This run uses the IHP SG13G2 PDK with a modified .lib file. The gates' delay, capacitance and power values were changed, so the results differ from those of the original IHP SG13G2. The other PDK files (.lef, .gds, wire RC) are unchanged.

[src/rtl/bus_pkg.sv]
// Shared types and default parameters for the two-master bus arbiter.
// Contents:
//   arb_state_t      - arbiter FSM state encoding
//   SLAVE_LEN_DEF    - default width of the serial slave ID
//   ADDR_TIMEOUT_DEF - default number of ADDR cycles before the request is aborted
package bus_pkg;

  typedef enum logic [1:0] {
    ST_IDLE    = 2'd0,
    ST_ADDR    = 2'd1,
    ST_CHECK   = 2'd2,
    ST_CONNECT = 2'd3
  } arb_state_t;

  localparam int SLAVE_LEN_DEF    = 2;
  localparam int ADDR_TIMEOUT_DEF = 16;

endpackage

[src/rtl/addr_shift.sv]
// Serial-to-parallel shifter for the slave ID, MSB first.
// Ports:
//   clock, rst       - system clock, asynchronous active-low reset
//   clear            - synchronous clear of the ID and bit count
//   shift_en         - the current bit_in is valid and is taken on this edge
//   bit_in           - serial ID bit
//   id               - assembled ID
//   done             - combinational: the bit taken on this edge completes the ID
module addr_shift
  import bus_pkg::*;
#(
  parameter int LEN = SLAVE_LEN_DEF
) (
  input  logic           clock,
  input  logic           rst,
  input  logic           clear,
  input  logic           shift_en,
  input  logic           bit_in,
  output logic [LEN-1:0] id,
  output logic           done
);

  localparam int CW = $clog2(LEN + 1);

  logic [CW-1:0] count;

  assign done = shift_en && (count == CW'(LEN - 1));

  always_ff @(posedge clock or negedge rst) begin
    if (!rst) begin
      id    <= '0;
      count <= '0;
    end else if (clear) begin
      id    <= '0;
      count <= '0;
    end else if (shift_en) begin
      id    <= (id << 1) | LEN'(bit_in);
      count <= count + CW'(1);
    end
  end

endmodule

[src/rtl/bus_arbiter.sv]
// Two-master bus arbiter with serial slave addressing.
// A master requests the bus, is granted, shifts in a slave ID, and is connected
// to that slave if it is ready; otherwise the request is refused with nack.
// Optional feature macro: ARB_ROUND_ROBIN_EN (round-robin on simultaneous
// requests; without it master1 has fixed priority).
// Ports:
//   clock, rst                  - system clock, asynchronous active-low reset
//   m1_req, m2_req              - bus requests
//   m1_addr_bit, m2_addr_bit    - serial slave ID bits, MSB first
//   m1_addr_valid, m2_addr_valid- qualifiers for the ID bits
//   slave_ready                 - per-slave ready flags
//   trans_done                  - end-of-transaction pulse from the selected slave
//   m1_grant, m2_grant          - bus ownership
//   m_sel                       - master mux select (0 = master1, 1 = master2)
//   slave_sel                   - one-hot slave select while connected
//   ack, nack                   - one-cycle connect / refuse pulses
//   bus_busy                    - arbiter not idle
//
// state   | meaning
// IDLE    | no owner; arbitrate pending requests
// ADDR    | owner granted, collecting the serial slave ID, timeout running
// CHECK   | one cycle: test slave_ready for the collected ID
// CONNECT | owner connected to slave until trans_done or req drop
module bus_arbiter
  import bus_pkg::*;
#(
  parameter  int SLAVE_LEN    = SLAVE_LEN_DEF,
  parameter  int ADDR_TIMEOUT = ADDR_TIMEOUT_DEF,
  localparam int NUM_SLAVES   = 2 ** SLAVE_LEN
) (
  input  logic                  clock,
  input  logic                  rst,
  input  logic                  m1_req,
  input  logic                  m2_req,
  input  logic                  m1_addr_bit,
  input  logic                  m2_addr_bit,
  input  logic                  m1_addr_valid,
  input  logic                  m2_addr_valid,
  input  logic [NUM_SLAVES-1:0] slave_ready,
  input  logic                  trans_done,
  output logic                  m1_grant,
  output logic                  m2_grant,
  output logic                  m_sel,
  output logic [NUM_SLAVES-1:0] slave_sel,
  output logic                  ack,
  output logic                  nack,
  output logic                  bus_busy
);

  localparam int TW = $clog2(ADDR_TIMEOUT + 1);

  arb_state_t           state, next_state;
  logic                 owner, next_owner;   // 0 = master1, 1 = master2
  logic                 pick;
  logic [TW-1:0]        tmo_cnt;
  logic                 ack_d, nack_d;
  logic                 owner_req, owner_valid, owner_bit;
  logic                 shift_en, shift_clear, id_done;
  logic [SLAVE_LEN-1:0] id;

  assign owner_req   = owner ? m2_req        : m1_req;
  assign owner_valid = owner ? m2_addr_valid : m1_addr_valid;
  assign owner_bit   = owner ? m2_addr_bit   : m1_addr_bit;

  // Clearing in IDLE guarantees a fresh bit count on every entry to ADDR
  // while keeping the ID stable through CHECK and CONNECT.
  assign shift_en    = (state == ST_ADDR) && owner_valid;
  assign shift_clear = (state == ST_IDLE);

  addr_shift #(
    .LEN(SLAVE_LEN)
  ) u_addr_shift (
    .clock   (clock),
    .rst     (rst),
    .clear   (shift_clear),
    .shift_en(shift_en),
    .bit_in  (owner_bit),
    .id      (id),
    .done    (id_done)
  );

`ifdef ARB_ROUND_ROBIN_EN
  logic last_owner;

  assign pick = (m1_req && m2_req) ? ~last_owner : ~m1_req;

  always_ff @(posedge clock or negedge rst) begin
    if (!rst) begin
      last_owner <= 1'b1;
    end else if ((state == ST_IDLE) && (m1_req || m2_req)) begin
      last_owner <= pick;
    end
  end
`else
  assign pick = ~m1_req;
`endif

  always_comb begin
    next_state = state;
    next_owner = owner;
    ack_d      = 1'b0;
    nack_d     = 1'b0;
    case (state)
      ST_IDLE: begin
        if (m1_req || m2_req) begin
          next_state = ST_ADDR;
          next_owner = pick;
        end
      end
      ST_ADDR: begin
        // A completing ID wins over a timeout on the same cycle.
        if (!owner_req) begin
          next_state = ST_IDLE;
        end else if (id_done) begin
          next_state = ST_CHECK;
        end else if (tmo_cnt == '0) begin
          next_state = ST_IDLE;
          nack_d     = 1'b1;
        end
      end
      ST_CHECK: begin
        if (!owner_req) begin
          next_state = ST_IDLE;
        end else if (slave_ready[id]) begin
          next_state = ST_CONNECT;
          ack_d      = 1'b1;
        end else begin
          next_state = ST_IDLE;
          nack_d     = 1'b1;
        end
      end
      ST_CONNECT: begin
        if (!owner_req || trans_done) begin
          next_state = ST_IDLE;
        end
      end
      default: next_state = ST_IDLE;
    endcase
  end

  // Timeout is a down-counter reloaded in IDLE; terminal count 0 marks the
  // last permitted ADDR cycle.
  always_ff @(posedge clock or negedge rst) begin
    if (!rst) begin
      state   <= ST_IDLE;
      owner   <= 1'b0;
      tmo_cnt <= '0;
      ack     <= 1'b0;
      nack    <= 1'b0;
    end else begin
      state <= next_state;
      owner <= next_owner;
      ack   <= ack_d;
      nack  <= nack_d;
      if (state == ST_IDLE) begin
        tmo_cnt <= TW'(ADDR_TIMEOUT - 1);
      end else if ((state == ST_ADDR) && (tmo_cnt != '0)) begin
        tmo_cnt <= tmo_cnt - TW'(1);
      end
    end
  end

  assign bus_busy  = (state != ST_IDLE);
  assign m1_grant  = bus_busy && !owner;
  assign m2_grant  = bus_busy && owner;
  assign m_sel     = bus_busy && owner;
  assign slave_sel = (state == ST_CONNECT) ? (NUM_SLAVES'(1) << id) : '0;

endmodule

[config.mk]
export PLATFORM = ihp-sg13g2
export DESIGN_NAME = bus_arbiter
export DESIGN_NICKNAME = d
export VERILOG_FILES = /design/src/rtl/bus_pkg.sv /design/src/rtl/addr_shift.sv /design/src/rtl/bus_arbiter.sv
export SDC_FILE = /design/constraint.sdc
export NUM_CORES = 1
export LEC_CHECK = 0
export BUFFER_PORTS_ARGS = -buffer_cell sg13g2_buf_2
export CAP_MARGIN = 0
export CORE_AREA = 22 22 85 88
export DETAILED_ROUTE_END_ITERATION = 7
export DIE_AREA = 0 0 107 110
export LIB_FILES = /design/modified/sg13g2_stdcell_typ_1p20V_25C.lib
export PLACE_DENSITY = 0.65
export SYNTH_ARGS = -nofsm -noshare
export SYNTH_HDL_FRONTEND = slang
export SYNTH_SLANG_ARGS = --single-unit
[constraint.sdc]
create_clock -name clock -period 2.1 [get_ports clock]
set_clock_uncertainty 0.15 [all_clocks]
set_input_delay 0.42 -clock clock [delete_from_list [all_inputs] [get_ports clock]]
set_output_delay 0.42 -clock clock [all_outputs]
set_load 0.02 [all_outputs]
[ihp-sg13g2_excerpts/config.mk]
# From ihp-sg13g2/config.mk (excerpt)
# A value set with ?= is a default, which the design's own settings replace.
export DONT_USE_CELLS += \
sg13g2_lgcp_1 \
sg13g2_sighold \
sg13g2_slgcp_1 \
sg13g2_dfrbp_2
export MIN_ROUTING_LAYER    ?= Metal2
export MAX_ROUTING_LAYER    ?= Metal5
[ihp-sg13g2_excerpts/tech.lef]
# From ihp-sg13g2/lef/sg13g2_tech.lef (excerpt)
LAYER Metal1
  TYPE ROUTING ;
  DIRECTION HORIZONTAL ;
  PITCH 0.42 ;
  WIDTH 0.16 ;
END Metal1
LAYER Metal2
  TYPE ROUTING ;
  DIRECTION VERTICAL ;
  PITCH 0.48 ;
  WIDTH 0.20 ;
END Metal2
LAYER Metal3
  TYPE ROUTING ;
  DIRECTION HORIZONTAL ;
  PITCH 0.42 ;
  WIDTH 0.20 ;
END Metal3
LAYER Metal4
  TYPE ROUTING ;
  DIRECTION VERTICAL ;
  PITCH 0.48 ;
  WIDTH 0.20 ;
END Metal4
LAYER Metal5
  TYPE ROUTING ;
  DIRECTION HORIZONTAL ;
  PITCH 0.42 ;
  WIDTH 0.20 ;
END Metal5
# From ihp-sg13g2/lef/sg13g2_stdcell.lef (excerpt)
SITE CoreSite
  CLASS CORE ;
  SIZE 0.48 BY 3.78 ;
END CoreSite
[ihp-sg13g2_excerpts/setRC.tcl]
# From ihp-sg13g2/setRC.tcl (excerpt)
# kohm/um and pF/um, for estimates until the routed wires are extracted.
set_layer_rc -layer Metal2 -resistance 2.53519E-03 -capacitance 1.69121E-04
set_layer_rc -layer Metal3 -resistance 1.54329E-03 -capacitance 1.82832E-04
set_layer_rc -layer Metal4 -resistance 6.31424E-04 -capacitance 1.66454E-04
set_layer_rc -layer Metal5 -resistance 6.84051E-04 -capacitance 8.57431E-05
set_wire_rc -signal -resistance 2.07259E-03 -capacitance 1.73072E-04
set_wire_rc -clock -resistance 2.48603E-03 -capacitance 1.44812E-04
[ihp-sg13g2_excerpts/modified/cells.lib]
/* modified .lib (not the original values) */
/* Excerpt of the modified library that the flow read. It holds, for a selection of cell families,
   the type with the most total area after synthesis. Some cells of the worst setup path after
   layout are included. Delay tables are given for some arcs of that path, cut to the rows and
   columns near its slews and loads. The other tables are samples, cut to their first index points.
   Everything else is left out. */
/* /design/modified/sg13g2_stdcell_typ_1p20V_25C.lib (modified) */
library (sg13g2_stdcell_typ_1p20V_25C) {
  delay_model : table_lookup;
  capacitive_load_unit (1,pf);
  leakage_power_unit : "1pW";
  time_unit : "1ns";
  voltage_unit : "1V";
  nom_voltage : 1.2;
  power_lut_template (POWER_7x7ds1) {
    variable_1 : input_transition_time;
    variable_2 : total_output_net_capacitance;
  }
  lu_table_template (TIMING_DELAY_7x7ds1) {
    variable_1 : input_net_transition;
    variable_2 : total_output_net_capacitance;
  }
  power_lut_template (passive_POWER_7x1ds1) {
    variable_1 : input_transition_time;
  }
  cell (sg13g2_a21oi_1) {
    area : 9.072;
    cell_leakage_power : 141.951;
    pin (Y) {
      direction : "output";
      function : "!((A1*A2)+B1)";
      timing () {
        related_pin : "A1";
        timing_sense : negative_unate;
        timing_type : combinational;
        cell_rise (TIMING_DELAY_7x7ds1) {
          index_1 ("0.0186, 0.0966, 0.174");
          index_2 ("0.001, 0.0234");
          values ( \
            "0.0422192, 0.160833", \
            "0.065383, 0.190046", \
            "0.0780629, 0.214607" \
          );
        }
      }
      internal_power () {
        related_pin : "B1";
        rise_power (POWER_7x7ds1) {
          index_1 ("0.0186, 0.0966, 0.174");
          index_2 ("0.001, 0.0234");
          values ( \
            "0.00352765, 0.00423149", \
            "0.00343414, 0.00384002", \
            "0.00367638, 0.0037196" \
          );
        }
      }
    }
    pin (A1) {
      direction : "input";
      capacitance : 0.00295364;
    }
    pin (A2) {
      direction : "input";
      capacitance : 0.0029885;
    }
    pin (B1) {
      direction : "input";
      capacitance : 0.00282072;
    }
  }
  cell (sg13g2_and2_1) {
    area : 9.072;
    cell_leakage_power : 161.004;
    pin (X) {
      direction : "output";
      function : "(A*B)";
      timing () {
        related_pin : "B";
        timing_sense : positive_unate;
        timing_type : combinational;
        cell_rise (TIMING_DELAY_7x7ds1) {
          index_1 ("0.0186, 0.0966, 0.174");
          index_2 ("0.001, 0.0234");
          values ( \
            "0.0800768, 0.157869", \
            "0.115014, 0.193698", \
            "0.138832, 0.21887" \
          );
        }
      }
    }
    pin (A) {
      direction : "input";
      capacitance : 0.00205947;
    }
    pin (B) {
      direction : "input";
      capacitance : 0.00205426;
    }
  }
  cell (sg13g2_buf_16) {
    area : 45.36;
    cell_leakage_power : 1939.55;
    pin (X) {
      direction : "output";
      function : "A";
    }
    pin (A) {
      direction : "input";
      capacitance : 0.0150039;
    }
  }
  cell (sg13g2_buf_2) {
    area : 9.072;
    pin (X) {
      direction : "output";
      function : "A";
      timing () {
        related_pin : "A";
        timing_sense : positive_unate;
        timing_type : combinational;
        cell_rise (TIMING_DELAY_7x7ds1) {
          index_1 ("0.0186, 0.0966");
          index_2 ("0.001, 0.0468, 0.078");
          values ( \
            "0.0370051, 0.0832933, 0.112178", \
            "0.0617155, 0.108717, 0.13757" \
          );
        }
      }
    }
    pin (A) {
      direction : "input";
      capacitance : 0.00230495;
    }
  }
  cell (sg13g2_dfrbpq_1) {
    area : 48.9888;
    cell_leakage_power : 755.564;
    pin (Q) {
      direction : "output";
      function : "IQ";
      timing () {
        related_pin : "CLK";
        timing_sense : non_unate;
        timing_type : rising_edge;
        cell_rise (TIMING_DELAY_7x7ds1) {
          index_1 ("0.0186, 0.0966");
          index_2 ("0.0234, 0.039");
          values ( \
            "0.245927, 0.294008", \
            "0.288269, 0.336479" \
          );
        }
      }
    }
    pin (CLK) {
      direction : "input";
      capacitance : 0.00299125;
      internal_power () {
        rise_power (passive_POWER_7x1ds1) {
          index_1 ("0.0186, 0.0966");
          values ( \
            "0.0187796, 0.0181228" \
          );
        }
      }
    }
    pin (D) {
      direction : "input";
      capacitance : 0.00153319;
    }
    pin (RESET_B) {
      direction : "input";
      capacitance : 0.00549359;
    }
    ff (IQ,IQN) {
      clear : "RESET_B'";
      clocked_on : "CLK";
      next_state : "D";
    }
  }
  cell (sg13g2_inv_1) {
    area : 5.4432;
    cell_leakage_power : 114.666;
    pin (Y) {
      direction : "output";
      function : "!(A)";
      timing () {
        related_pin : "A";
        timing_sense : negative_unate;
        timing_type : combinational;
        cell_rise (TIMING_DELAY_7x7ds1) {
          index_1 ("0.0186, 0.0966");
          index_2 ("0.001, 0.0234");
          values ( \
            "0.0240607, 0.0993294", \
            "0.0466051, 0.149033" \
          );
        }
      }
    }
    pin (A) {
      direction : "input";
      capacitance : 0.00329757;
    }
  }
  cell (sg13g2_mux2_1) {
    area : 18.144;
    cell_leakage_power : 332.558;
    pin (X) {
      direction : "output";
      function : "(!S*A0)+(S*A1)";
      timing () {
        related_pin : "A0";
        timing_sense : positive_unate;
        timing_type : combinational;
        cell_rise (TIMING_DELAY_7x7ds1) {
          index_1 ("0.0186, 0.0966, 0.174");
          index_2 ("0.001, 0.0234");
          values ( \
            "0.0513233, 0.0972002", \
            "0.0743939, 0.120487", \
            "0.0900933, 0.136767" \
          );
        }
      }
      internal_power () {
        related_pin : "S";
        rise_power (POWER_7x7ds1) {
          index_1 ("0.0186, 0.0966, 0.174");
          index_2 ("0.001, 0.0234, 0.039");
          values ( \
            "0.0116183, 0.0121054, 0.0121406", \
            "0.0115014, 0.0119638, 0.0120386", \
            "0.0114614, 0.0118333, 0.0119121" \
          );
        }
      }
    }
    pin (A0) {
      direction : "input";
      capacitance : 0.00283616;
    }
    pin (A1) {
      direction : "input";
      capacitance : 0.0029423;
    }
    pin (S) {
      direction : "input";
      capacitance : 0.00515132;
    }
  }
  cell (sg13g2_nand3_1) {
    area : 9.072;
    cell_leakage_power : 123.802;
    pin (Y) {
      direction : "output";
      function : "!(A*B*C)";
      timing () {
        related_pin : "A";
        timing_sense : negative_unate;
        timing_type : combinational;
        cell_rise (TIMING_DELAY_7x7ds1) {
          index_1 ("0.0186, 0.0966");
          index_2 ("0.001, 0.0234, 0.039");
          values ( \
            "0.0235691, 0.0822362, 0.122016", \
            "0.0453507, 0.121779, 0.162837" \
          );
        }
      }
    }
    pin (A) {
      direction : "input";
      capacitance : 0.00227502;
    }
    pin (B) {
      direction : "input";
      capacitance : 0.0023775;
    }
    pin (C) {
      direction : "input";
      capacitance : 0.00235354;
    }
  }
  cell (sg13g2_nor2_2) {
    area : 10.8864;
    pin (Y) {
      direction : "output";
      function : "!(A+B)";
      timing () {
        related_pin : "B";
        timing_sense : negative_unate;
        timing_type : combinational;
        cell_fall (TIMING_DELAY_7x7ds1) {
          index_1 ("0.174, 0.3294");
          index_2 ("0.001, 0.0234");
          values ( \
            "0.032064, 0.0744902", \
            "0.0399815, 0.0992336" \
          );
        }
      }
    }
    pin (A) {
      direction : "input";
      capacitance : 0.00655775;
    }
    pin (B) {
      direction : "input";
      capacitance : 0.00633288;
    }
  }
  cell (sg13g2_nor2b_1) {
    area : 9.072;
    cell_leakage_power : 168.033;
    pin (Y) {
      direction : "output";
      function : "!(A+!B_N)";
    }
    pin (A) {
      direction : "input";
      capacitance : 0.00330353;
    }
    pin (B_N) {
      direction : "input";
      capacitance : 0.0025605;
    }
  }
  cell (sg13g2_o21ai_1) {
    area : 9.072;
    cell_leakage_power : 122.841;
    pin (Y) {
      direction : "output";
      function : "!((A1+A2)*B1)";
      timing () {
        related_pin : "A1";
        timing_sense : negative_unate;
        timing_type : combinational;
        cell_rise (TIMING_DELAY_7x7ds1) {
          index_1 ("0.0186, 0.0966, 0.174");
          index_2 ("0.001, 0.0234, 0.039");
          values ( \
            "0.0574837, 0.192319, 0.284646", \
            "0.0819995, 0.220188, 0.312758", \
            "0.0979402, 0.244038, 0.336947" \
          );
        }
      }
    }
    pin (A1) {
      direction : "input";
      capacitance : 0.00380985;
    }
    pin (A2) {
      direction : "input";
      capacitance : 0.00377488;
    }
    pin (B1) {
      direction : "input";
      capacitance : 0.00362688;
    }
  }
  cell (sg13g2_or4_1) {
    area : 14.5152;
    cell_leakage_power : 207.262;
    pin (X) {
      direction : "output";
      function : "(A+B+C+D)";
      timing () {
        related_pin : "A";
        timing_sense : positive_unate;
        timing_type : combinational;
        cell_rise (TIMING_DELAY_7x7ds1) {
          index_1 ("0.0186, 0.0966, 0.174");
          index_2 ("0.001, 0.0234, 0.039");
          values ( \
            "0.0695765, 0.141307, 0.186817", \
            "0.113949, 0.185522, 0.231048", \
            "0.144611, 0.217456, 0.262816" \
          );
        }
      }
    }
    pin (A) {
      direction : "input";
      capacitance : 0.00297603;
    }
    pin (B) {
      direction : "input";
      capacitance : 0.00287172;
    }
    pin (C) {
      direction : "input";
      capacitance : 0.00283405;
    }
    pin (D) {
      direction : "input";
      capacitance : 0.00273963;
    }
  }
}
# results with the modified .lib
==> Cells and area after synthesis, for the excerpt's cell types <==
{ "synth_cell_usage": {"columns": ["cell", "count", "total_area_um2"], "rows": [
  ["dfrbpq_1", 14, 685.8],
  ["a21oi_1", 9, 81.6],
  ["mux2_1", 4, 72.6],
  ["nand3_1", 6, 54.4],
  ["o21ai_1", 6, 54.4],
  ["buf_16", 1, 45.4],
  ["nor2b_1", 5, 45.4],
  ["or4_1", 2, 29.0],
  ["inv_1", 5, 27.2],
  ["nor2_2", 1, 10.9],
  ["and2_1", 1, 9.1],
  ["types not in the excerpt (15)", 29, 312.0],
  ["total", 83, 1427.9]
]} }

==> Cell delays on the worst setup path of the routed design <==
With extracted wires. A load is pins plus wire; the timer also models wire resistance, so a delay can differ from the table's value at that load.
{ "layout_path_start": {"path_type": "register to output", "launch_clock_arrival_ns": 0.1071} }
{ "layout_arcs": {"columns": ["cell", "pins", "edge_in_out", "input_wire_delay_ns", "input_transition_ns", "output_load_pF", "arc_delay_ns"], "rows": [
  ["dfrbpq_1", "CLK -> Q", "rise -> rise", 0.0000, 0.0481, 0.0386, 0.3085],
  ["nor2_2", "B -> Y", "rise -> fall", 0.0004, 0.1791, 0.0061, 0.0421],
  ["inv_1", "A -> Y", "fall -> rise", 0.0000, 0.0289, 0.0188, 0.0896],
  ["and2_1", "B -> X", "rise -> rise", 0.0004, 0.0976, 0.0086, 0.1419],
  ["buf_2", "A -> X", "rise -> rise", 0.0001, 0.0569, 0.0247, 0.0730]
]} }
{ "layout_path_end": {"arrival_ns": 0.7635, "required_ns": 1.5300, "path_slack_ns": 0.7665} }

# results with the modified .lib
==> metrics.md <==
| Metric | Value |
|---|---|
| GRT Metal2 Usage | 9.23% |
| Setup violators final | 0 |
| # Taps | 0 |
| Crit path DAT | 760 ps |
| Placed Cells | 105 |
| Fraction of layout cells with a size suffix above 1 | 25.9% |
| Count leader, synth | dfrbpq_1 |
| Synth top area cells | dfrbpq_1, a21oi_1, mux2_1, nand3_1, o21ai_1 |
| CTS Buffer Depth | 2 |
| Starting Density | 35.3% |
| Clock Pin Slew Worst Setup and Hold Paths | 50 ps |
| Final ANT Viol Nets | 0 |
| Yosys reg bits | 14 |
| Layout Nets | 123 |
| Hpwl dp | 2230 um |
| Critical Path RT | 1530 ps |
| Post-Syn Nets | 96 |
| RSZ-0062 raised after global routing | no |
| CTS tree | done |
| Max VDD drop | 4.70 mV |
| Drt first pass iters | 4 |
| Drt via density | 6.14 |
| Syn Area/Cell | 17.2 sq um |
| Via count | 663 |
| Metal3 Track Usage GR | 4.65% |
| Gr busiest metal | Metal2 |
| Top cell type's share of synthesized area | 48.0% |
| Crit Path Max Fanout | 8 |
| Post-cts resize count | 0 |
| Pins over their fanout limit | 0 |
| Core Util, Final | 39.6% |
| Hold Path Origin | tmo_cnt[4] |
| Clock buffer count from CTS | 3 |
| Iteration-0 DRC Markers | 35 |
| # diodes | 0 |
| Drt wl/cell | 25.1 um |
| Clock sinks | 14 |
| Syn Inst Count | 83 |
| Fmax | 750 MHz |
| Final Max Slew Viols | 0 |
| # Post-CTS Setup Buffers | 0 |
| Clock root cell | buf_2 |
| Top FF cell, synth | dfrbpq_1 |
| Wire length of the first global-routing pass | 4210 um |
| Routed WL | 2710 um |
| Die Wd | 107 um |
| Critical path class | reg -> out |
| H-Tree Depth | 1 |
| Setup crit start | state[1] |
| Total leakage power | 247 nW |
| Reg2reg start | state[0] |
| Rel. slew slack | 92.4% |
| # rows | 17 |
| Largest area contributor in the netlist | dfrbpq_1 |
| Worst-Margin Slew | 190 ps |
| Io pins | 23 |
| Hold_buf cts | 0 |
| Most frequent cells after synthesis | dfrbpq_1, a21oi_1, nand3_1, nor2_1, o21ai_1 |
| Post-synthesis cell area | 0.00143 sq mm |
| Port buffer count | 22 |
| Max cap viols | 0 |
| Synth unique cells | 26 |
| CP Capture Type | output port |
| Die Footprint | 0.0118 sq mm |
| Post-route insts no fill | 108 |
| Synth-to-layout area growth | 12.1% |
| Reg2Reg Setup Slack | 970 ps |
| Tcrit/Tclk final | 63.5% |
| Sequential-to-total area share from yosys stat | 48.0% |
| PwrDens | 773 mW/mm^2 |
| Tot GR Track Use | 3.34% |
| Yosys warns | 1 |
| Final Hold Vio Count | 0 |
| Min cycle time layout | 1330 ps |
| GR Util Metal4 | 0% |
| HP Class | reg -> reg |
| CORE AREA | 0.00404 sq mm |
| Grt ovf | 0 |
| # DRC | 0 |
| Die height | 110 um |
| Total Neg Setup Slack | 0 ps |
| Largest net degree at the start of global routing | 9 |
| Vias in the first global route | 660 |
| Status | complete, no violations |
| Clock latency on the worst-skew pair | 110 ps |
| WHS | 159 ps |
| Gp weighted congestion | 0.520 |
| Final total power | 1.24 mW |
| Startpoint types | flip-flop |
| Initial antenna violation count | 0 |
[per-layer routing]
| layer | vias up | wire length [um] | share of wire [%] |
|---|---|---|---|
| Metal1 | 355 | - | - |
| Metal2 | 300 | 1630 | 60 |
| Metal3 | 8 | 1050 | 39 |
| Metal4 | 0 | 28 | 1.0 |
| Metal5 | - | 0 | 0 |
[sequential cells by signal, summed over array words and instances, names as in the netlist]
register            flops
owner                   1
tmo_cnt                 5
ack                     1
u_addr_shift.id         2
u_addr_shift.count      2
state                   2
nack                    1
[logic make-up after synthesis]
group | share of synthesized area, %
mux | 7.75
compound gates | 12.1
simple gates | 24.4
flops | 48.0
buf+inv | 7.75
[critical path: stages (launching register included)]
cell	delay [ps]
dfrbpq_1	310
nor2_2	40
inv_1	90
and2_1	140
buf_2	70
[metrics by stage]
step	worst slack, ps	area (sq um)
3_3_place_gp	921	1570
6_report	766	1600
5_1_grt	700	1600
4_1_cts	740	1600
2_1_floorplan	787	1430
3_5_place_dp	881	1570
[worst paths after layout]
check | depth (start not counted) | end
worst max-delay path | 4 | m2_grant
worst min-delay path | 1 | tmo_cnt[4]
worst max register to register | 5 | state[0]
worst min register to register | 1 | tmo_cnt[4]
max in group asynchronous | 2 | tmo_cnt[2]
min in group asynchronous | 1 | owner
[layout make-up]
type	instances	area, sq um
sequential	14	686
inverter	5	27.2
clock buffer	3	27.2
timing repair buffer	26	229
multi-input combinational	60	631
fill	272	2440
[cells in the final DEF (no fill, tap or decap), drive strengths merged]
cell type and count:
buf 29, dfrbpq 14, a21oi 9, nor2 7, nand3 6, o21ai 6
nor2b 6, inv 5, mux2 4, nand2 4, nor3 3, nand4 3
a21o 2, nand2b 2, or4 2, and2 1, mux4 1, or3 1
or2 1, nor4 1, a22oi 1
[power breakdown]
group | switching [mW] | internal [mW] | total (mW)
Combinational | 0.163 | 0.164 | 0.328
Clock | 0.0501 | 0.0286 | 0.0789
Sequential | 0.0540 | 0.776 | 0.830
No activity file was read; power rests on OpenSTA's default activity.
